This run uses the IHP SG13G2 PDK with a modified .lib file. The gates' delay, capacitance and power values were changed, so the results differ from those of the original IHP SG13G2. The other PDK files (.lef, .gds, wire RC) are unchanged.

`src/rtl/mod_counter_param.sv`:
```
// mod_counter_param: modulo counter with a runtime-programmable terminal value.
// Supports up/down counting, count enable, synchronous load with clamping,
// a registered match flag, a one-cycle wrap pulse and a saturating pass counter.
module mod_counter_param #(
  parameter int WIDTH      = 4,
  parameter int WRAP_WIDTH = 8
) (
  input  logic                  clk,
  input  logic                  reset_n,
  input  logic                  en,
  input  logic                  dir,
  input  logic                  load,
  input  logic [WIDTH-1:0]      load_val,
  input  logic [WIDTH-1:0]      limit,
  input  logic [WIDTH-1:0]      match_val,
  input  logic                  clr_wraps,
  output logic [WIDTH-1:0]      count,
  output logic                  match,
  output logic                  wrap,
  output logic [WRAP_WIDTH-1:0] wrap_cnt,
  output logic                  wrap_sat
);

  logic [WIDTH-1:0]      count_nxt;
  logic                  wrap_evt;
  logic [WRAP_WIDTH-1:0] wrap_cnt_nxt;

  // Next count and wrap event: load beats enable; comparisons against limit
  // keep the count inside 0..limit even when limit moves under it.
  always_comb begin
    // NOTE: every output of this block gets a default first, so no path leaves
    // a value unassigned and no latch is inferred.
    count_nxt = count;
    wrap_evt  = 1'b0;
    if (load) begin
      count_nxt = (load_val > limit) ? limit : load_val;
    end else if (en) begin
      if (dir) begin
        if (count >= limit) begin
          count_nxt = '0;
          wrap_evt  = 1'b1;
        end else begin
          count_nxt = count + 1'b1;
        end
      end else begin
        if (count == '0) begin
          count_nxt = limit;
          wrap_evt  = 1'b1;
        end else if (count > limit) begin
          count_nxt = limit;
        end else begin
          count_nxt = count - 1'b1;
        end
      end
    end
  end

  // Next pass count: clear wins over a simultaneous wrap, increments stick at all-ones.
  always_comb begin
    wrap_cnt_nxt = wrap_cnt;
    if (clr_wraps) begin
      wrap_cnt_nxt = '0;
    end else if (wrap_evt && (wrap_cnt != '1)) begin
      wrap_cnt_nxt = wrap_cnt + 1'b1;
    end
  end

  // State register: synchronous reset, flags computed from the next values so
  // they line up with the count they describe.
  always_ff @(posedge clk) begin
    // NOTE: sequential state uses non-blocking assignments so every register
    // samples the pre-edge values regardless of statement order.
    if (!reset_n) begin
      count    <= '0;
      match    <= 1'b0;
      wrap     <= 1'b0;
      wrap_cnt <= '0;
      wrap_sat <= 1'b0;
    end else begin
      count    <= count_nxt;
      match    <= (count_nxt == match_val);
      wrap     <= wrap_evt;
      wrap_cnt <= wrap_cnt_nxt;
      wrap_sat <= (wrap_cnt_nxt == '1);
    end
  end

endmodule

```
`config.mk`:
```
export PLATFORM = ihp-sg13g2
export DESIGN_NAME = mod_counter_param
export DESIGN_NICKNAME = d
export VERILOG_FILES = /design/src/rtl/mod_counter_param.sv
export SDC_FILE = /design/constraint.sdc
export NUM_CORES = 1
export LEC_CHECK = 0
export CELL_PAD_IN_SITES_DETAIL_PLACEMENT = 1
export CELL_PAD_IN_SITES_GLOBAL_PLACEMENT = 1
export CORE_UTILIZATION = 45
export CTS_CLUSTER_DIAMETER = 40
export DETAILED_ROUTE_END_ITERATION = 10
export DONT_BUFFER_PORTS = 1
export HOLD_SLACK_MARGIN = 0.02
export LIB_FILES = /design/modified/sg13g2_stdcell_typ_1p20V_25C.lib
export PLACE_DENSITY = 0.76
export SYNTH_ARGS = -nofsm -noshare
export SYNTH_HDL_FRONTEND = slang
export SYNTH_SLANG_ARGS = --single-unit
```
`constraint.sdc`:
```
create_clock -name clk -period 1.61 [get_ports clk]
set_input_delay 0.161 -clock clk [delete_from_list [all_inputs] [get_ports clk]]
set_output_delay 0.161 -clock clk [all_outputs]
set_load 0.01 [all_outputs]
```
`ihp-sg13g2_excerpts/config.mk`:
```
# From ihp-sg13g2/config.mk (excerpt)
# The design's config.mk overrides what is set with ?=.
export DONT_USE_CELLS += \
sg13g2_lgcp_1 \
sg13g2_sighold \
sg13g2_slgcp_1 \
sg13g2_dfrbp_2
export MIN_ROUTING_LAYER    ?= Metal2
export MAX_ROUTING_LAYER    ?= Metal5
```
`ihp-sg13g2_excerpts/tech.lef`:
```
# From ihp-sg13g2/lef/sg13g2_tech.lef (excerpt)
LAYER Metal1
  TYPE ROUTING ;
  DIRECTION HORIZONTAL ;
  PITCH 0.42 ;
  WIDTH 0.16 ;
END Metal1
LAYER Metal2
  TYPE ROUTING ;
  DIRECTION VERTICAL ;
  PITCH 0.48 ;
  WIDTH 0.20 ;
END Metal2
LAYER Metal3
  TYPE ROUTING ;
  DIRECTION HORIZONTAL ;
  PITCH 0.42 ;
  WIDTH 0.20 ;
END Metal3
LAYER Metal4
  TYPE ROUTING ;
  DIRECTION VERTICAL ;
  PITCH 0.48 ;
  WIDTH 0.20 ;
END Metal4
LAYER Metal5
  TYPE ROUTING ;
  DIRECTION HORIZONTAL ;
  PITCH 0.42 ;
  WIDTH 0.20 ;
END Metal5
# From ihp-sg13g2/lef/sg13g2_stdcell.lef (excerpt)
SITE CoreSite
  CLASS CORE ;
  SIZE 0.48 BY 3.78 ;
END CoreSite
```
`ihp-sg13g2_excerpts/setRC.tcl`:
```
# From ihp-sg13g2/setRC.tcl (excerpt)
# Resistance in kohm and capacitance in pF, per um of wire. Final timing uses extracted values instead.
set_layer_rc -layer Metal2 -resistance 2.53519E-03 -capacitance 1.69121E-04
set_layer_rc -layer Metal3 -resistance 1.54329E-03 -capacitance 1.82832E-04
set_layer_rc -layer Metal4 -resistance 6.31424E-04 -capacitance 1.66454E-04
set_layer_rc -layer Metal5 -resistance 6.84051E-04 -capacitance 8.57431E-05
set_wire_rc -signal -resistance 2.07259E-03 -capacitance 1.73072E-04
set_wire_rc -clock -resistance 2.48603E-03 -capacitance 1.44812E-04
```
`ihp-sg13g2_excerpts/modified/cells.lib`:
```
/* modified .lib (not the original values) */
/* Excerpt of the modified library that the flow read. Cells: for some kinds of gate, the type with
   the most instances after synthesis of run 1. It also covers part of the worst setup path after
   layout of run 1. Delay tables are given for some arcs of that path, cut to the rows and columns
   near its slews and loads. Of an arc's conditions, only those that set its delay on the path are
   kept. Further tables are examples, with their first few index points only. Everything else is
   left out. */
/* /design/modified/sg13g2_stdcell_typ_1p20V_25C.lib (modified) */
library (sg13g2_stdcell_typ_1p20V_25C) {
  delay_model : table_lookup;
  capacitive_load_unit (1,pf);
  leakage_power_unit : "1pW";
  time_unit : "1ns";
  voltage_unit : "1V";
  nom_voltage : 1.2;
  power_lut_template (POWER_7x7ds1) {
    variable_1 : input_transition_time;
    variable_2 : total_output_net_capacitance;
  }
  lu_table_template (TIMING_DELAY_7x7ds1) {
    variable_1 : input_net_transition;
    variable_2 : total_output_net_capacitance;
  }
  power_lut_template (passive_POWER_7x1ds1) {
    variable_1 : input_transition_time;
  }
  cell (sg13g2_a21oi_1) {
    area : 9.072;
    cell_leakage_power : 138.517;
    pin (Y) {
      direction : "output";
      function : "!((A1*A2)+B1)";
      internal_power () {
        related_pin : "B1";
        rise_power (POWER_7x7ds1) {
          index_1 ("0.0186, 0.0966, 0.174");
          index_2 ("0.001, 0.0234");
          values ( \
            "0.00143311, 0.00171904", \
            "0.00139512, 0.00156001", \
            "0.00149353, 0.00151109" \
          );
        }
      }
    }
    pin (A1) {
      direction : "input";
      capacitance : 0.00328517;
      rise_capacitance : 0.00325465;
      fall_capacitance : 0.00331569;
    }
    pin (A2) {
      direction : "input";
      capacitance : 0.00332394;
      rise_capacitance : 0.00337444;
      fall_capacitance : 0.00327344;
    }
    pin (B1) {
      direction : "input";
      capacitance : 0.00313734;
      rise_capacitance : 0.00321419;
      fall_capacitance : 0.00306049;
    }
  }
  cell (sg13g2_a22oi_1) {
    area : 10.8486;
    pin (Y) {
      direction : "output";
      function : "!((A1*A2)+(B1*B2))";
      timing () {
        related_pin : "B2";
        timing_sense : negative_unate;
        timing_type : combinational;
        when : "(A1 * !A2)";
        cell_fall (TIMING_DELAY_7x7ds1) {
          index_1 ("0.0186, 0.0966, 0.174");
          index_2 ("0.001, 0.0234, 0.039");
          values ( \
            "0.0314885, 0.116942, 0.175209", \
            "0.0544638, 0.155081, 0.213977", \
            "0.0675027, 0.18794, 0.250566" \
          );
        }
      }
    }
    pin (A1) {
      direction : "input";
      capacitance : 0.00338293;
      rise_capacitance : 0.00335782;
      fall_capacitance : 0.00340805;
    }
    pin (A2) {
      direction : "input";
      capacitance : 0.0033743;
      rise_capacitance : 0.0034303;
      fall_capacitance : 0.00331832;
    }
    pin (B1) {
      direction : "input";
      capacitance : 0.00331128;
      rise_capacitance : 0.0034608;
      fall_capacitance : 0.00316176;
    }
    pin (B2) {
      direction : "input";
      capacitance : 0.00328678;
      rise_capacitance : 0.00335588;
      fall_capacitance : 0.00321768;
    }
  }
  cell (sg13g2_and2_1) {
    area : 9.072;
    cell_leakage_power : 79.8138;
    pin (X) {
      direction : "output";
      function : "(A*B)";
    }
    pin (A) {
      direction : "input";
      capacitance : 0.00353416;
      rise_capacitance : 0.00353667;
      fall_capacitance : 0.00353163;
    }
    pin (B) {
      direction : "input";
      capacitance : 0.00352521;
      rise_capacitance : 0.0035994;
      fall_capacitance : 0.00345101;
    }
  }
  cell (sg13g2_and4_1) {
    area : 14.5152;
    pin (X) {
      direction : "output";
      function : "(A*B*C*D)";
      timing () {
        related_pin : "B";
        timing_sense : positive_unate;
        timing_type : combinational;
        cell_rise (TIMING_DELAY_7x7ds1) {
          index_1 ("0.0186, 0.0966, 0.174");
          index_2 ("0.0234, 0.039, 0.0648");
          values ( \
            "0.139126, 0.168804, 0.216748", \
            "0.15876, 0.188749, 0.236663", \
            "0.175243, 0.205354, 0.253373" \
          );
        }
      }
    }
    pin (A) {
      direction : "input";
      capacitance : 0.00329398;
      rise_capacitance : 0.0032754;
      fall_capacitance : 0.00331256;
    }
    pin (B) {
      direction : "input";
      capacitance : 0.00346915;
      rise_capacitance : 0.00351706;
      fall_capacitance : 0.00342122;
    }
    pin (C) {
      direction : "input";
      capacitance : 0.00346275;
      rise_capacitance : 0.00352361;
      fall_capacitance : 0.0034019;
    }
    pin (D) {
      direction : "input";
      capacitance : 0.00347382;
      rise_capacitance : 0.00354779;
      fall_capacitance : 0.00339983;
    }
  }
  cell (sg13g2_buf_8) {
    area : 23.5872;
    cell_leakage_power : 533.371;
    pin (X) {
      direction : "output";
      function : "A";
      timing () {
        related_pin : "A";
        timing_sense : positive_unate;
        timing_type : combinational;
        cell_rise (TIMING_DELAY_7x7ds1) {
          index_1 ("0.0186, 0.0966");
          index_2 ("0.001, 0.1872, 0.312");
          values ( \
            "0.0541943, 0.12485, 0.167401", \
            "0.0908681, 0.162664, 0.205071" \
          );
        }
      }
    }
    pin (A) {
      direction : "input";
      capacitance : 0.00976499;
      rise_capacitance : 0.00992809;
      fall_capacitance : 0.0096019;
    }
  }
  cell (sg13g2_dfrbpq_1) {
    area : 48.9888;
    cell_leakage_power : 398.202;
    pin (Q) {
      direction : "output";
      function : "IQ";
      timing () {
        related_pin : "CLK";
        timing_sense : non_unate;
        timing_type : rising_edge;
        cell_rise (TIMING_DELAY_7x7ds1) {
          index_1 ("0.0186, 0.0966, 0.174");
          index_2 ("0.001, 0.0234, 0.039");
          values ( \
            "0.12036, 0.170598, 0.203951", \
            "0.14929, 0.199971, 0.233413", \
            "0.169055, 0.219643, 0.253077" \
          );
        }
      }
    }
    pin (CLK) {
      direction : "input";
      capacitance : 0.00373907;
      rise_capacitance : 0.00400862;
      fall_capacitance : 0.00342459;
      internal_power () {
        rise_power (passive_POWER_7x1ds1) {
          index_1 ("0.0186, 0.0966");
          values ( \
            "0.0107154, 0.0103407" \
          );
        }
      }
    }
    pin (D) {
      direction : "input";
      capacitance : 0.00191649;
      rise_capacitance : 0.00190287;
      fall_capacitance : 0.00193012;
    }
    pin (RESET_B) {
      direction : "input";
      capacitance : 0.00686699;
      rise_capacitance : 0.0068804;
      fall_capacitance : 0.00685581;
    }
    ff (IQ,IQN) {
      clear : "RESET_B'";
      clocked_on : "CLK";
      next_state : "D";
    }
  }
  cell (sg13g2_inv_1) {
    area : 5.4432;
    cell_leakage_power : 62.3732;
    pin (Y) {
      direction : "output";
      function : "!(A)";
      timing () {
        related_pin : "A";
        timing_sense : negative_unate;
        timing_type : combinational;
        cell_rise (TIMING_DELAY_7x7ds1) {
          index_1 ("0.0186, 0.0966");
          index_2 ("0.001, 0.0234");
          values ( \
            "0.0106936, 0.0441464", \
            "0.0207134, 0.0662371" \
          );
        }
      }
    }
    pin (A) {
      direction : "input";
      capacitance : 0.0026954;
      rise_capacitance : 0.00274405;
      fall_capacitance : 0.00264677;
    }
  }
  cell (sg13g2_mux2_1) {
    area : 18.144;
    cell_leakage_power : 177.364;
    pin (X) {
      direction : "output";
      function : "(!S*A0)+(S*A1)";
      timing () {
        related_pin : "A0";
        timing_sense : positive_unate;
        timing_type : combinational;
        cell_rise (TIMING_DELAY_7x7ds1) {
          index_1 ("0.0186, 0.0966, 0.174");
          index_2 ("0.001, 0.0234, 0.039");
          values ( \
            "0.0606548, 0.114873, 0.148953", \
            "0.08792, 0.142394, 0.176548", \
            "0.106474, 0.161633, 0.195897" \
          );
        }
      }
    }
    pin (A0) {
      direction : "input";
      capacitance : 0.00314202;
      rise_capacitance : 0.00319;
      fall_capacitance : 0.00309403;
    }
    pin (A1) {
      direction : "input";
      capacitance : 0.00325961;
      rise_capacitance : 0.0033074;
      fall_capacitance : 0.00321182;
    }
    pin (S) {
      direction : "input";
      capacitance : 0.00570685;
      rise_capacitance : 0.00575915;
      fall_capacitance : 0.00565455;
    }
  }
  cell (sg13g2_nand2b_1) {
    area : 9.072;
    cell_leakage_power : 133.763;
    pin (Y) {
      direction : "output";
      function : "!(!A_N*B)";
    }
    pin (A_N) {
      direction : "input";
      capacitance : 0.00271304;
      rise_capacitance : 0.00274924;
      fall_capacitance : 0.00267683;
    }
    pin (B) {
      direction : "input";
      capacitance : 0.0036607;
      rise_capacitance : 0.00380389;
      fall_capacitance : 0.00351752;
    }
  }
  cell (sg13g2_nand2b_2) {
    area : 14.5152;
    pin (Y) {
      direction : "output";
      function : "!(!A_N*B)";
      timing () {
        related_pin : "A_N";
        timing_sense : positive_unate;
        timing_type : combinational;
        cell_rise (TIMING_DELAY_7x7ds1) {
          index_1 ("0.0966, 0.174, 0.3294");
          index_2 ("0.001, 0.0468");
          values ( \
            "0.100875, 0.165696", \
            "0.125905, 0.19179", \
            "0.162234, 0.230667" \
          );
        }
      }
    }
    pin (A_N) {
      direction : "input";
      capacitance : 0.00266161;
      rise_capacitance : 0.00270083;
      fall_capacitance : 0.00262241;
    }
    pin (B) {
      direction : "input";
      capacitance : 0.00679495;
      rise_capacitance : 0.00690714;
      fall_capacitance : 0.00668276;
    }
  }
  cell (sg13g2_nor2_1) {
    area : 7.2576;
    cell_leakage_power : 65.5096;
    pin (Y) {
      direction : "output";
      function : "!(A+B)";
      timing () {
        related_pin : "B";
        timing_sense : negative_unate;
        timing_type : combinational;
        cell_rise (TIMING_DELAY_7x7ds1) {
          index_1 ("0.0186, 0.0966, 0.174");
          index_2 ("0.001, 0.0234");
          values ( \
            "0.0304816, 0.14438", \
            "0.0501537, 0.174742", \
            "0.0607798, 0.203346" \
          );
        }
      }
      internal_power () {
        related_pin : "B";
        rise_power (POWER_7x7ds1) {
          index_1 ("0.0186, 0.0966");
          index_2 ("0.001, 0.0234");
          values ( \
            "0.00178203, 0.00211535", \
            "0.00171549, 0.00191327" \
          );
        }
      }
    }
    pin (A) {
      direction : "input";
      capacitance : 0.00361841;
      rise_capacitance : 0.00358449;
      fall_capacitance : 0.00365232;
    }
    pin (B) {
      direction : "input";
      capacitance : 0.00347368;
      rise_capacitance : 0.0035614;
      fall_capacitance : 0.00338595;
    }
  }
  cell (sg13g2_o21ai_1) {
    area : 9.072;
    cell_leakage_power : 112.71;
    pin (Y) {
      direction : "output";
      function : "!((A1+A2)*B1)";
      timing () {
        related_pin : "A1";
        timing_sense : negative_unate;
        timing_type : combinational;
        cell_rise (TIMING_DELAY_7x7ds1) {
          index_1 ("0.0186, 0.0966, 0.174");
          index_2 ("0.001, 0.0234, 0.039");
          values ( \
            "0.0387681, 0.129704, 0.191971", \
            "0.055302, 0.148499, 0.21093", \
            "0.0660527, 0.164584, 0.227243" \
          );
        }
      }
    }
    pin (A1) {
      direction : "input";
      capacitance : 0.00350641;
      rise_capacitance : 0.00360275;
      fall_capacitance : 0.00341008;
    }
    pin (A2) {
      direction : "input";
      capacitance : 0.00347422;
      rise_capacitance : 0.00366864;
      fall_capacitance : 0.00327981;
    }
    pin (B1) {
      direction : "input";
      capacitance : 0.00333802;
      rise_capacitance : 0.0034316;
      fall_capacitance : 0.00324443;
    }
  }
  cell (sg13g2_or2_1) {
    area : 9.072;
    cell_leakage_power : 80.4265;
    pin (X) {
      direction : "output";
      function : "(A+B)";
    }
    pin (A) {
      direction : "input";
      capacitance : 0.00308594;
      rise_capacitance : 0.00307413;
      fall_capacitance : 0.00309774;
    }
    pin (B) {
      direction : "input";
      capacitance : 0.0028714;
      rise_capacitance : 0.0029362;
      fall_capacitance : 0.00280659;
    }
  }
  cell (sg13g2_or3_1) {
    area : 12.7008;
    pin (X) {
      direction : "output";
      function : "(A+B+C)";
      timing () {
        related_pin : "A";
        timing_sense : positive_unate;
        timing_type : combinational;
        cell_rise (TIMING_DELAY_7x7ds1) {
          index_1 ("0.0966, 0.174, 0.3294");
          index_2 ("0.0234, 0.039, 0.0648");
          values ( \
            "0.126638, 0.158517, 0.210896", \
            "0.147727, 0.179579, 0.231947", \
            "0.179394, 0.210991, 0.263167" \
          );
        }
      }
    }
    pin (A) {
      direction : "input";
      capacitance : 0.00324279;
      rise_capacitance : 0.00325601;
      fall_capacitance : 0.00322958;
    }
    pin (B) {
      direction : "input";
      capacitance : 0.00315954;
      rise_capacitance : 0.00320547;
      fall_capacitance : 0.0031136;
    }
    pin (C) {
      direction : "input";
      capacitance : 0.00300385;
      rise_capacitance : 0.00312424;
      fall_capacitance : 0.00288347;
    }
  }
  cell (sg13g2_tiehi) {
    area : 7.2576;
    cell_leakage_power : 34.8397;
    pin (L_HI) {
      direction : "output";
      function : "1";
    }
  }
  cell (sg13g2_xor2_1) {
    area : 14.5152;
    cell_leakage_power : 162.639;
    pin (X) {
      direction : "output";
      function : "(A^B)";
      timing () {
        related_pin : "B";
        timing_sense : positive_unate;
        timing_type : combinational;
        when : "!A";
        cell_fall (TIMING_DELAY_7x7ds1) {
          index_1 ("0.0186, 0.0966, 0.174");
          index_2 ("0.001, 0.0234, 0.039");
          values ( \
            "0.0510076, 0.0893819, 0.111552", \
            "0.0706721, 0.109956, 0.132316", \
            "0.0840628, 0.124336, 0.146963" \
          );
        }
      }
    }
    pin (A) {
      direction : "input";
      capacitance : 0.00695178;
      rise_capacitance : 0.00703452;
      fall_capacitance : 0.00686902;
    }
    pin (B) {
      direction : "input";
      capacitance : 0.00621409;
      rise_capacitance : 0.00631229;
      fall_capacitance : 0.00611588;
    }
  }
}
```
(results with the modified .lib)
Use of the excerpt's cells after synthesis of run 1
{"lib_cell": "nor2_1", "count": 23, "total_area_um2": 166.9}
{"lib_cell": "a21oi_1", "count": 18, "total_area_um2": 163.3}
{"lib_cell": "inv_1", "count": 16, "total_area_um2": 87.1}
{"lib_cell": "dfrbpq_1", "count": 15, "total_area_um2": 734.8}
{"lib_cell": "o21ai_1", "count": 15, "total_area_um2": 136.1}
{"lib_cell": "nand2b_1", "count": 10, "total_area_um2": 90.7}
{"lib_cell": "xor2_1", "count": 8, "total_area_um2": 116.1}
{"lib_cell": "a22oi_1", "count": 6, "total_area_um2": 65.1}
{"lib_cell": "and2_1", "count": 6, "total_area_um2": 54.4}
{"lib_cell": "buf_8", "count": 4, "total_area_um2": 94.3}
{"lib_cell": "and4_1", "count": 3, "total_area_um2": 43.5}
{"lib_cell": "or2_1", "count": 3, "total_area_um2": 27.2}
{"lib_cell": "nand2b_2", "count": 2, "total_area_um2": 29.0}
{"lib_cell": "mux2_1", "count": 1, "total_area_um2": 18.1}
{"lib_cell": "or3_1", "count": 1, "total_area_um2": 12.7}
{"lib_cell": "tiehi", "count": 1, "total_area_um2": 7.3}
{"lib_cell": "types not in the excerpt (21)", "count": 81, "total_area_um2": 988.8}
{"lib_cell": "total", "count": 213, "total_area_um2": 2835.7}

Cell delays on the worst setup path of the routed design of run 1
Loads are pin plus wire capacitance. Wire resistance can move a delay away from a plain table lookup.
{"block": "layout_path_start", "path_type": "register to register", "launch_clock_arrival_ns": 0.1813}
{"lib_cell": "dfrbpq_1", "arc": "CLK -> Q", "edges": "rise -> rise", "wire_delay_in_ns": 0.0000, "input_slew_ns": 0.0402, "load_cap_pF": 0.0351, "cell_delay_ns": 0.2036}
{"lib_cell": "nand2b_2", "arc": "A_N -> Y", "edges": "rise -> rise", "wire_delay_in_ns": 0.0003, "input_slew_ns": 0.1137, "load_cap_pF": 0.0214, "cell_delay_ns": 0.1354}
{"lib_cell": "a22oi_1", "arc": "B2 -> Y", "edges": "rise -> fall", "wire_delay_in_ns": 0.0002, "input_slew_ns": 0.0570, "load_cap_pF": 0.0047, "cell_delay_ns": 0.0582}
{"lib_cell": "a221oi_1", "arc": "B2 -> Y", "edges": "fall -> rise", "wire_delay_in_ns": 0.0000, "input_slew_ns": 0.0729, "load_cap_pF": 0.0085, "cell_delay_ns": 0.1772}
{"lib_cell": "or3_1", "arc": "A -> X", "edges": "rise -> rise", "wire_delay_in_ns": 0.0001, "input_slew_ns": 0.1554, "load_cap_pF": 0.0314, "cell_delay_ns": 0.1586}
{"lib_cell": "and4_1", "arc": "B -> X", "edges": "rise -> rise", "wire_delay_in_ns": 0.0007, "input_slew_ns": 0.0979, "load_cap_pF": 0.0466, "cell_delay_ns": 0.2026}
{"lib_cell": "nand4_1", "arc": "D -> Y", "edges": "rise -> fall", "wire_delay_in_ns": 0.0010, "input_slew_ns": 0.1334, "load_cap_pF": 0.0095, "cell_delay_ns": 0.1756}
{"lib_cell": "xor2_1", "arc": "B -> X", "edges": "fall -> fall", "wire_delay_in_ns": 0.0001, "input_slew_ns": 0.1381, "load_cap_pF": 0.0077, "cell_delay_ns": 0.0898}
{"lib_cell": "nor2_1", "arc": "B -> Y", "edges": "fall -> rise", "wire_delay_in_ns": 0.0001, "input_slew_ns": 0.0510, "load_cap_pF": 0.0024, "cell_delay_ns": 0.0460}
{"block": "layout_capture", "arrival_time_ns": 1.4308, "required_time_ns": 1.6964, "slack_ns": 0.2656}

(results with the modified .lib)
==> results of run 1 <==
worst min-delay path by stage:
stage,cells after the start,slack [ns],end
floorplan,1,0.21,wrap_sat$_SDFF_PN0_
global placement,1,0.22,wrap_sat$_SDFF_PN0_
detailed placement,1,0.22,wrap_sat$_SDFF_PN0_
CTS,1,0.03,wrap_sat$_SDFF_PN0_
global route,1,0.02,wrap_sat$_SDFF_PN0_
finish,1,0.03,wrap_sat$_SDFF_PN0_
state kept, by name, indices dropped and copies added, names as in the netlist:
register and flops:
wrap_cnt 8, count 4, match 1, wrap 1
wrap_sat 1
metrics by stage:
| stage | power [mW] | util (%) | instance area, µm² | std cells |
|---|---|---|---|---|
| after global placement | 0.6980 | 45.55 | 2711 | 221 |
| after global routing | 0.9352 | 47.01 | 2798 | 227 |
| after CTS | 0.8921 | 47.01 | 2798 | 227 |
| after floorplan | 0.6888 | - | 2938 | 227 |
| after detailed placement | 0.7038 | 45.55 | 2711 | 221 |
| final | 0.8870 | 47.01 | 2798 | 227 |
cell families (layout without fill, tap and decap cells):
logic type	Yosys count	after routing	synth area share, %
AOI/OAI and AO/OA	54	54	20.21
and+or+nand+nor	102	102	34.23
other	1	15	0.2559
DFF	15	15	25.91
xor gates and xnor gates	12	12	6.143
muxes	1	1	0.6398
buffers and inverters	28	28	12.60
critical path, cell delays in order, from the launching register on:
cell,delay (ns)
sg13g2_dfrbpq_1,0.20
sg13g2_nand2b_2,0.14
sg13g2_a22oi_1,0.06
sg13g2_a221oi_1,0.18
sg13g2_or3_1,0.16
sg13g2_and4_1,0.20
sg13g2_nand4_1,0.18
sg13g2_xor2_1,0.09
sg13g2_nor2_1,0.05
power by group:
group,switching (mW),internal [mW]
Clock,0.106,0.0804
Combinational,0.125,0.0594
Sequential,0.0151,0.501
cell type report:
cell class / count / area [µm²]
inverters: 17 / 94.35
flip-flops and latches: 15 / 734.8
repair buffers: 5 / 36.29
fillers: 473 / 3153
tie cells: 15 / 108.9
clock buffers: 6 / 87.09
multi-input cells: 169 / 1736
per-layer routing:
layer	global-route usage, %	part of all wire (%)	up-vias
Metal3	11.72	45	48
Metal2	18.97	51	746
Metal4	0.4420	3.7	0
Metal5	0	0	-
Metal1	-	-	778
synth_stat cells:
master	instances	area [µm²]
sg13g2_or4_1	1	14.52
sg13g2_buf_8	4	94.35
sg13g2_nor2_1	23	166.9
sg13g2_nor4_2	1	21.77
sg13g2_inv_1	16	87.09
sg13g2_and2_1	6	54.43
sg13g2_or3_1	1	12.70
sg13g2_and4_1	3	43.55
sg13g2_or2_1	3	27.22
sg13g2_a21o_1	5	63.50
sg13g2_nand3_1	6	54.43
sg13g2_a22oi_1	6	65.09
sg13g2_nand2b_2	2	29.03
sg13g2_nor4_1	8	87.09
sg13g2_buf_1	2	14.52
sg13g2_inv_2	1	7.258
sg13g2_buf_2	2	18.14
sg13g2_xnor2_1	4	58.06
sg13g2_nand4_1	5	54.43
sg13g2_tiehi	1	7.258
sg13g2_dfrbpq_1	15	734.8
sg13g2_nor3_1	8	72.58
sg13g2_a21oi_1	18	163.3
sg13g2_nand2_1	10	72.58
sg13g2_or4_2	1	16.33
sg13g2_nand2b_1	10	90.72
sg13g2_a21o_2	1	14.52
sg13g2_a221oi_1	9	130.6
sg13g2_nor3_2	1	16.33
sg13g2_xor2_1	8	116.1
sg13g2_mux2_1	1	18.14
sg13g2_and3_1	1	12.70
sg13g2_nand3b_1	2	25.40
sg13g2_nor2b_2	2	25.40
sg13g2_o21ai_1	15	136.1
sg13g2_buf_16	3	136.1
sg13g2_nor2b_1	8	72.58
==> results.cfg, run 1 <==
[clock_tree]
numCtsBuffers = 5
cts.repair_timing.setup_buffer_count = 0
clk_path_buf_depth = 2
worst_setup_hold_path_clk_slew_ns = 0.04
post_cts_resize_count = 0
cts_tree = built
clk_root_buffer_cell = sg13g2_buf_4
cts_hold_buffers = 0
cts_num_sinks = 15
clk-insertion-delay-late_ns = 0.18
ctsHtreeMaxLevel = 2

[global_routing]
grt_pass1_vias = 1666
grt_use_total_pct = 7.554
grt_pass1_wl_um = 10970
gr-total-overflow = 0
grt_max_degree = 19
grt_antenna_before_repair = 0

[floorplanning]
die_x_um = 114.4
rows = 20
ports_placed_on_the_boundary = 33
floorplan.tapcells = 0
core_region_area_um2 = 5951
die_area_um2 = 13080
fp.dieH_um = 114.4
initial_core_util_pct = 47.65

[sta]
drv_fanout = 0
period_share_pct = 83.50
setup_tns_ns = 0
setup_viol = 0
finalHoldViolations = 0
slew_headroom_pct = 90.35
worstMarginPinSlew_ns = 0.2419
clock_skew_ns = 0.004470
hold_ws_ns = 0.03354
max_clock_freq_ghz = 0.7438
setup_repair_after_global_routing_missed_its_margin = no
fin_crit_ns = 1.344
drv_slew = 0
setup_ws_ns = 0.2656

[worst_setup_path]
startpoint_type = flip-flop
critPathLaunch = count[0]$_SDFF_PN0_
worst-endpoint-required_ns = 1.70
cp.arrival_ns = 1.43
critical_path.endpoint_type = flip-flop
worstReg2RegEnd = wrap_cnt[4]$_SDFF_PN0_
rr_startpoint = count[0]$_SDFF_PN0_
crit_path_max_fanout = 8
crit_path_end = wrap_cnt[4]$_SDFF_PN0_
critical_path_class = flip-flop to flip-flop
r2r_cells = 8
rrSetupSlack_ns = 0.27

[route]
routed-via-count = 1572
drt_iter0_markers = 93
drt_pre_antenna_iters = 4
routed-wl-metal3_um = 3038
routed_wl_um = 6722
route.layer.metal2.wl_um = 3431
route.antenna.remaining_nets = 0
drc = 0
avgViaCountPerCell = 6.925
route.detailed.wl_per_inst_um = 29.61
route.metal4.wl_um = 252

[yosys]
yosysWarnings = 1
synth.avg_cell_area_um2 = 13.31
netlist-cell-type-count = 37
synth-seq-cells = 15
seq_area_frac_synth_pct = 25.91
cell_count_after_synthesis = 213
cell_area_after_synthesis_um2 = 2836

[power]
vdd.ir_drop.worst_v = 0.003246
power-per-cell-area_nw_per_um2 = 317.0
static_power_due_to_leakage_nw = 115.5

[place]
detailedPlace.worstSlack_ns = 0.2795
number_of_input_and_output_port_buffers_inserted = 0
dpl.hpwl_um = 5474
gpl.final_weighted_congestion = 0.5314

[finish]
n_antenna_cell = 0
most_frequent_standard_cell_in_the_layout_excluding_fill_and_tap_cells = sg13g2_nor2_1
area.growth.synth_to_final_pct = -1.344
drive_above_1_share_pct = 6.608
layout_common_cells = sg13g2_nor2_1 (23), sg13g2_a21oi_1 (18), sg13g2_inv_1 (16)
nets = 246

[run_status]
outcome = finished clean

[min_path]
class_of_the_tightest_hold_or_removal_check = primary input to flip-flop
timing.hold.worst.start = clr_wraps

[flow_run]
drv.max_cap_violation_count = 0
Power figures use the tool's default switching activity.
==> run 2, diff against run 1 <==
--- a/config.mk
+++ b/config.mk
@@ -7,13 +7,13 @@
 export LEC_CHECK = 0
 export CELL_PAD_IN_SITES_DETAIL_PLACEMENT = 1
 export CELL_PAD_IN_SITES_GLOBAL_PLACEMENT = 1
-export CORE_UTILIZATION = 45
+export CORE_UTILIZATION = 44
 export CTS_CLUSTER_DIAMETER = 40
 export DETAILED_ROUTE_END_ITERATION = 10
 export DONT_BUFFER_PORTS = 1
 export HOLD_SLACK_MARGIN = 0.02
 export LIB_FILES = /design/modified/sg13g2_stdcell_typ_1p20V_25C.lib
-export PLACE_DENSITY = 0.76
+export PLACE_DENSITY = 0.77
 export SYNTH_ARGS = -nofsm -noshare
 export SYNTH_HDL_FRONTEND = slang
 export SYNTH_SLANG_ARGS = --single-unit
==> constraint.sdc (replaced) <==
create_clock -name clk -period 1.2 [get_ports clk]
set_input_delay 0.12 -clock clk [delete_from_list [all_inputs] [get_ports clk]]
set_output_delay 0.12 -clock clk [all_outputs]
set_load 0.01 [all_outputs]
(results with the modified .lib)
==> results.cfg, run 2 (synthesized netlist as in run 1, its figures left out) <==
[run_status]
outcome = finished, violations left
failing_checks = setup timing

[place]
placed_cell_area_um2 = 2834
number_of_input_and_output_port_buffers_inserted = 0
dpl.hpwl_um = 5583
detailedPlace.worstSlack_ns = -0.07270
gpl.final_weighted_congestion = 0.4953

[global_routing]
use_metal4_pct = 0.07040
grt_use_total_pct = 7.730
grt_antenna_before_repair = 0
grt_pass1_wl_um = 11850
grt_max_degree = 19
fraction_of_metal2_tracks_used_by_global_routing_pct = 19.75
gr-total-overflow = 0
grt_pass1_vias = 1767
gr-usage-metal3_pct = 12.10
globalRoute.busiestLayer = Metal2

[power]
static_power_due_to_leakage_nw = 105.5
report.power.total_mw = 1.266
vdd.ir_drop.worst_v = 0.002620
power-per-cell-area_nw_per_um2 = 397.0

[floorplanning]
fp.dieH_um = 115.3
die_x_um = 115.3
core_region_area_um2 = 6024
ports_placed_on_the_boundary = 33
initial_core_util_pct = 47.08
die_area_um2 = 13290
rows = 20
floorplan.tapcells = 0

[route]
route.antenna.remaining_nets = 0
drc = 0
drt_iter0_markers = 145
routed_wl_um = 7640
route.detailed.wl_per_inst_um = 29.50
avgViaCountPerCell = 6.672
drt_pre_antenna_iters = 4
routed-via-count = 1728

[sta]
fin_crit_ns = 1.250
hold_ws_ns = 0.03004
setup_viol = 2
setup_repair_after_global_routing_missed_its_margin = yes
setup_ws_ns = -0.04988
drv_slew = 0
clock_skew_ns = 0.005459
worstMarginPinSlew_ns = 0.2472
slew_headroom_pct = 90.14
period_share_pct = 104.2
drv_fanout = 0
finalHoldViolations = 0
max_clock_freq_ghz = 0.8001

[worst_setup_path]
cp_top_family = compound AO/OA/AOI/OAI gates
cp.arrival_ns = 1.34
rrSetupSlack_ns = -0.05
critical_path.most_common_cell = sg13g2_buf_1
critical_path.endpoint_type = flip-flop
worst-endpoint-required_ns = 1.29
r2r_cells = 9
critical_path_class = flip-flop to flip-flop
worstReg2RegEnd = match$_SDFF_PN0_
worst_stage_delay_on_the_critical_path_ns = 0.21
rr_startpoint = count[1]$_SDFF_PN0_
timing.critical_path.cells = inv_1, a221oi_1, buf_1, nor3_1, a22oi_1, buf_1, nand3b_1, a21oi_1, nor4_2
max_stage_delay_cell_worst_path = sg13g2_a221oi_1
timing.critical_path.buf_inv = 3
startpoint_type = flip-flop
crit_path_max_fanout = 6

[finish]
top_register = wrap_cnt
reg_top3 = wrap_cnt: 8 flops, count: 4 flops
layout_common_cells = sg13g2_buf_1 (28), sg13g2_nor2_1 (23), sg13g2_a21oi_1 (17)
drive_above_1_share_pct = 15.44
area.growth.synth_to_final_pct = 12.48
fillerInstances = 455
most_frequent_standard_cell_in_the_layout_excluding_fill_and_tap_cells = sg13g2_buf_1
design_area_final_um2 = 3190
largest_register_ff_count = 8
n_antenna_cell = 0
nets = 278
postLayoutCoreUtil_pct = 52.95

[clock_tree]
cts_tree = built
numCtsBuffers = 5
clk_path_buf_depth = 2
cts_num_sinks = 15
worst_setup_hold_path_clk_slew_ns = 0.04
ctsHtreeMaxLevel = 2
clk_root_buffer_cell = sg13g2_buf_4
clk-insertion-delay-late_ns = 0.19

[min_path]
worst_hold_path.endpoint = count[2]$_SDFF_PN0_
class_of_the_tightest_hold_or_removal_check = primary input to flip-flop
timing.hold.worst.start = reset_n
hold_depth = 2

[flow_run]
drv.max_cap_violation_count = 0
run 2: changes by cell type in the layout (fill, tap and decap cells not counted), sizes merged:
cell,before,now
buf,11,41
dlygate4sd3,0,2
run 2: worst max path at each step:
stage | start | to | cells past startpoint
2_1_floorplan | count[0]$_SDFF_PN0_ | wrap_cnt[4]$_SDFF_PN0_ | 9
3_3_place_gp | count[0]$_SDFF_PN0_ | wrap_cnt[4]$_SDFF_PN0_ | 8
3_5_place_dp | count[0]$_SDFF_PN0_ | match$_SDFF_PN0_ | 10
4_1_cts | count[1]$_SDFF_PN0_ | match$_SDFF_PN0_ | 9
5_1_grt | count[1]$_SDFF_PN0_ | match$_SDFF_PN0_ | 9
6_report | count[1]$_SDFF_PN0_ | match$_SDFF_PN0_ | 9
run 2: where the power goes:
| part | internal [mW] | total, mW | switching (mW) |
|---|---|---|---|
| combinational | 0.106 | 0.314 | 0.208 |
| clock | 0.108 | 0.261 | 0.153 |
| sequential | 0.676 | 0.691 | 0.0155 |
run 2: stage by stage:
step / TNS, ns / instances
after global placement: -0.01666 / 237
after floorplan: 0 / 227
final: -0.09574 / 259
after CTS: -0.004598 / 250
after global routing: -0.7261 / 259
after detailed placement: -0.1697 / 237
run 2: area by class of cell:
type | count | area (µm²) | share of cell area (%)
multi-input combinational | 169 | 1823 | 57.17
sequential | 15 | 742.1 | 23.27
timing repair buffer | 37 | 333.9 | 10.47
tie | 15 | 108.9 | 3.413
inverter | 17 | 94.35 | 2.958
clock buffer | 6 | 87.09 | 2.730
run 2: per-layer routing:
| metal | up-vias | wire length, µm | part of all wire, % |
|---|---|---|---|
| Metal5 | - | 0 | 0 |
| Metal4 | 0 | 335 | 4.4 |
| Metal3 | 58 | 3356 | 44 |
| Metal2 | 828 | 3948 | 52 |
| Metal1 | 842 | - | - |
run 2: timing repair:
action,CTS,global route
resized for setup,8,15
setup endpoints to repair,5,9
setup buffers,5,9
pin swaps,7,14
hold buffers,2,0
endpoints found under the hold margin,5,0
==> run 3, diff against run 2 <==
--- a/config.mk
+++ b/config.mk
@@ -7,13 +7,14 @@
 export LEC_CHECK = 0
 export CELL_PAD_IN_SITES_DETAIL_PLACEMENT = 1
 export CELL_PAD_IN_SITES_GLOBAL_PLACEMENT = 1
-export CORE_UTILIZATION = 44
+export CORE_UTILIZATION = 45
+export CTS_BUF_LIST = sg13g2_buf_4
 export CTS_CLUSTER_DIAMETER = 40
 export DETAILED_ROUTE_END_ITERATION = 10
 export DONT_BUFFER_PORTS = 1
 export HOLD_SLACK_MARGIN = 0.02
 export LIB_FILES = /design/modified/sg13g2_stdcell_typ_1p20V_25C.lib
-export PLACE_DENSITY = 0.77
+export PLACE_DENSITY = 0.79
 export SYNTH_ARGS = -nofsm -noshare
 export SYNTH_HDL_FRONTEND = slang
 export SYNTH_SLANG_ARGS = --single-unit
(results with the modified .lib)
==> results.cfg, run 3 (synthesized netlist as in run 1, its figures left out) <==
[clock_tree]
clk_root_buffer_cell = sg13g2_buf_4
numCtsBuffers = 5
cts_num_sinks = 15
clk_path_buf_depth = 2
cts_tree = built
worst_setup_hold_path_clk_slew_ns = 0.04
clk-insertion-delay-late_ns = 0.18
ctsHtreeMaxLevel = 2

[route]
route.antenna.remaining_nets = 0
routed-via-count = 1792
drc = 0
drt_pre_antenna_iters = 4
routed_wl_um = 7753
avgViaCountPerCell = 7.000
drt_iter0_markers = 249
route.detailed.wl_per_inst_um = 30.29

[worst_setup_path]
startpoint_type = flip-flop
worst-endpoint-required_ns = 1.28
cp.arrival_ns = 1.37
rrSetupSlack_ns = -0.09
critical_path.endpoint_type = flip-flop
crit_path_max_fanout = 5
critical_path_class = flip-flop to flip-flop

[floorplanning]
fp.dieH_um = 114.4
die_area_um2 = 13080
floorplan.tapcells = 0
initial_core_util_pct = 47.65
ports_placed_on_the_boundary = 33
core_region_area_um2 = 5951
rows = 20
die_x_um = 114.4

[sta]
fin_crit_ns = 1.294
setup_tns_ns = -0.2158
clock_skew_ns = 0.005971
setup_repair_after_global_routing_missed_its_margin = yes
drv_fanout = 0
worstMarginPinSlew_ns = 0.2609
drv_slew = 0
hold_ws_ns = 0.03625
slew_headroom_pct = 89.60
setup_ws_ns = -0.09358
finalHoldViolations = 0
period_share_pct = 107.8
max_clock_freq_ghz = 0.7731
setup_viol = 3

[power]
static_power_due_to_leakage_nw = 103.8
vdd.ir_drop.worst_v = 0.002758
power-per-cell-area_nw_per_um2 = 398.3
report.power.total_mw = 1.271

[run_status]
failing_checks = setup timing
outcome = finished, violations left

[finish]
most_frequent_standard_cell_in_the_layout_excluding_fill_and_tap_cells = sg13g2_buf_1
area.growth.synth_to_final_pct = 12.54
fillerInstances = 451
reg_top3 = wrap_cnt: 8 flops, count: 4 flops
nets = 275
layout_common_cells = sg13g2_buf_1 (26), sg13g2_nor2_1 (21), sg13g2_inv_1 (16)
final-instance-count-excl-fill = 256
n_antenna_cell = 0
top_register = wrap_cnt
drive_above_1_share_pct = 17.58
largest_register_ff_count = 8

[flow_run]
drv.max_cap_violation_count = 0

[global_routing]
gr-total-overflow = 0
grt_pass1_wl_um = 10970
grt_use_total_pct = 7.522
grt_pass1_vias = 1724
grt_max_degree = 19
grt_antenna_before_repair = 0

[place]
number_of_input_and_output_port_buffers_inserted = 0
dpl.hpwl_um = 5424
detailedPlace.worstSlack_ns = -0.04207
dp.cells = 240
gpl.final_weighted_congestion = 0.5106

[min_path]
class_of_the_tightest_hold_or_removal_check = primary input to flip-flop
==> run 3: cell count changes in the layout (fill, tap and decap cells not counted), sizes merged <==
cell  previous run  this run
buf             41        38
==> run 3: final timing paths <==
path,start,end,cells past startpoint
setup / recovery,count[2]$_SDFF_PN0_,match$_SDFF_PN0_,8
hold / removal,reset_n,count[2]$_SDFF_PN0_,2
setup reg to reg,count[2]$_SDFF_PN0_,match$_SDFF_PN0_,8
hold reg to reg,wrap_cnt[7]$_SDFF_PN0_,wrap_cnt[7]$_SDFF_PN0_,2
==> run 3: cell type report <==
type	count	area (µm²)	share of cell area (%)
clock buffer	6	87.09	2.729
inverter	17	97.98	3.070
multi-input combinational	169	1851	57.99
sequential	15	742.1	23.25
tie	15	108.9	3.411
timing repair buffer	34	304.8	9.551
==> run 3: per-stage QoR <==
| step | util, % | area (µm²) |
|---|---|---|
| CTS | 51.31 | 3054 |
| global route | 53.63 | 3192 |
| floorplan | - | 2938 |
| detailed placement | 48.02 | 2858 |
| global placement | 48.02 | 2858 |
| finish | 53.63 | 3192 |
==> run 3: worst max-delay path, cell delays in order, from the launching register on <==
cell and delay, ns:
sg13g2_dfrbpq_2 0.17, sg13g2_buf_8 0.09, sg13g2_a221oi_1 0.24, sg13g2_a21o_2 0.18, sg13g2_o21ai_1 0.04, sg13g2_a221oi_1 0.16, sg13g2_nand2b_2 0.14, sg13g2_xor2_1 0.06
sg13g2_nor4_2 0.12
==> run 3: repair_timing <==
action                                  4_1_cts  5_1_grt
endpoints found under the setup margin        3        9
gates resized for setup                       9       19
setup buffers                                 4        4
pin swaps                                    10       14
hold buffers                                  2        0
endpoints found under the hold margin         5        0
==> run 3: metal layers <==
metal / vias up / track usage, % / share of wire, % / routed length, µm
Metal1: 838 / - / - / -
Metal5: - / 0 / 0 / 0
Metal4: 0 / 0.07366 / 7.5 / 582
Metal3: 90 / 11.69 / 42 / 3259
Metal2: 864 / 19.23 / 50 / 3911
==> run 3: where the power goes <==
group	total, mW	switching [mW]	internal [mW]
Clock	0.259	0.151	0.108
Combinational	0.321	0.215	0.106
Sequential	0.691	0.0156	0.676
Total	1.27	0.381	0.890
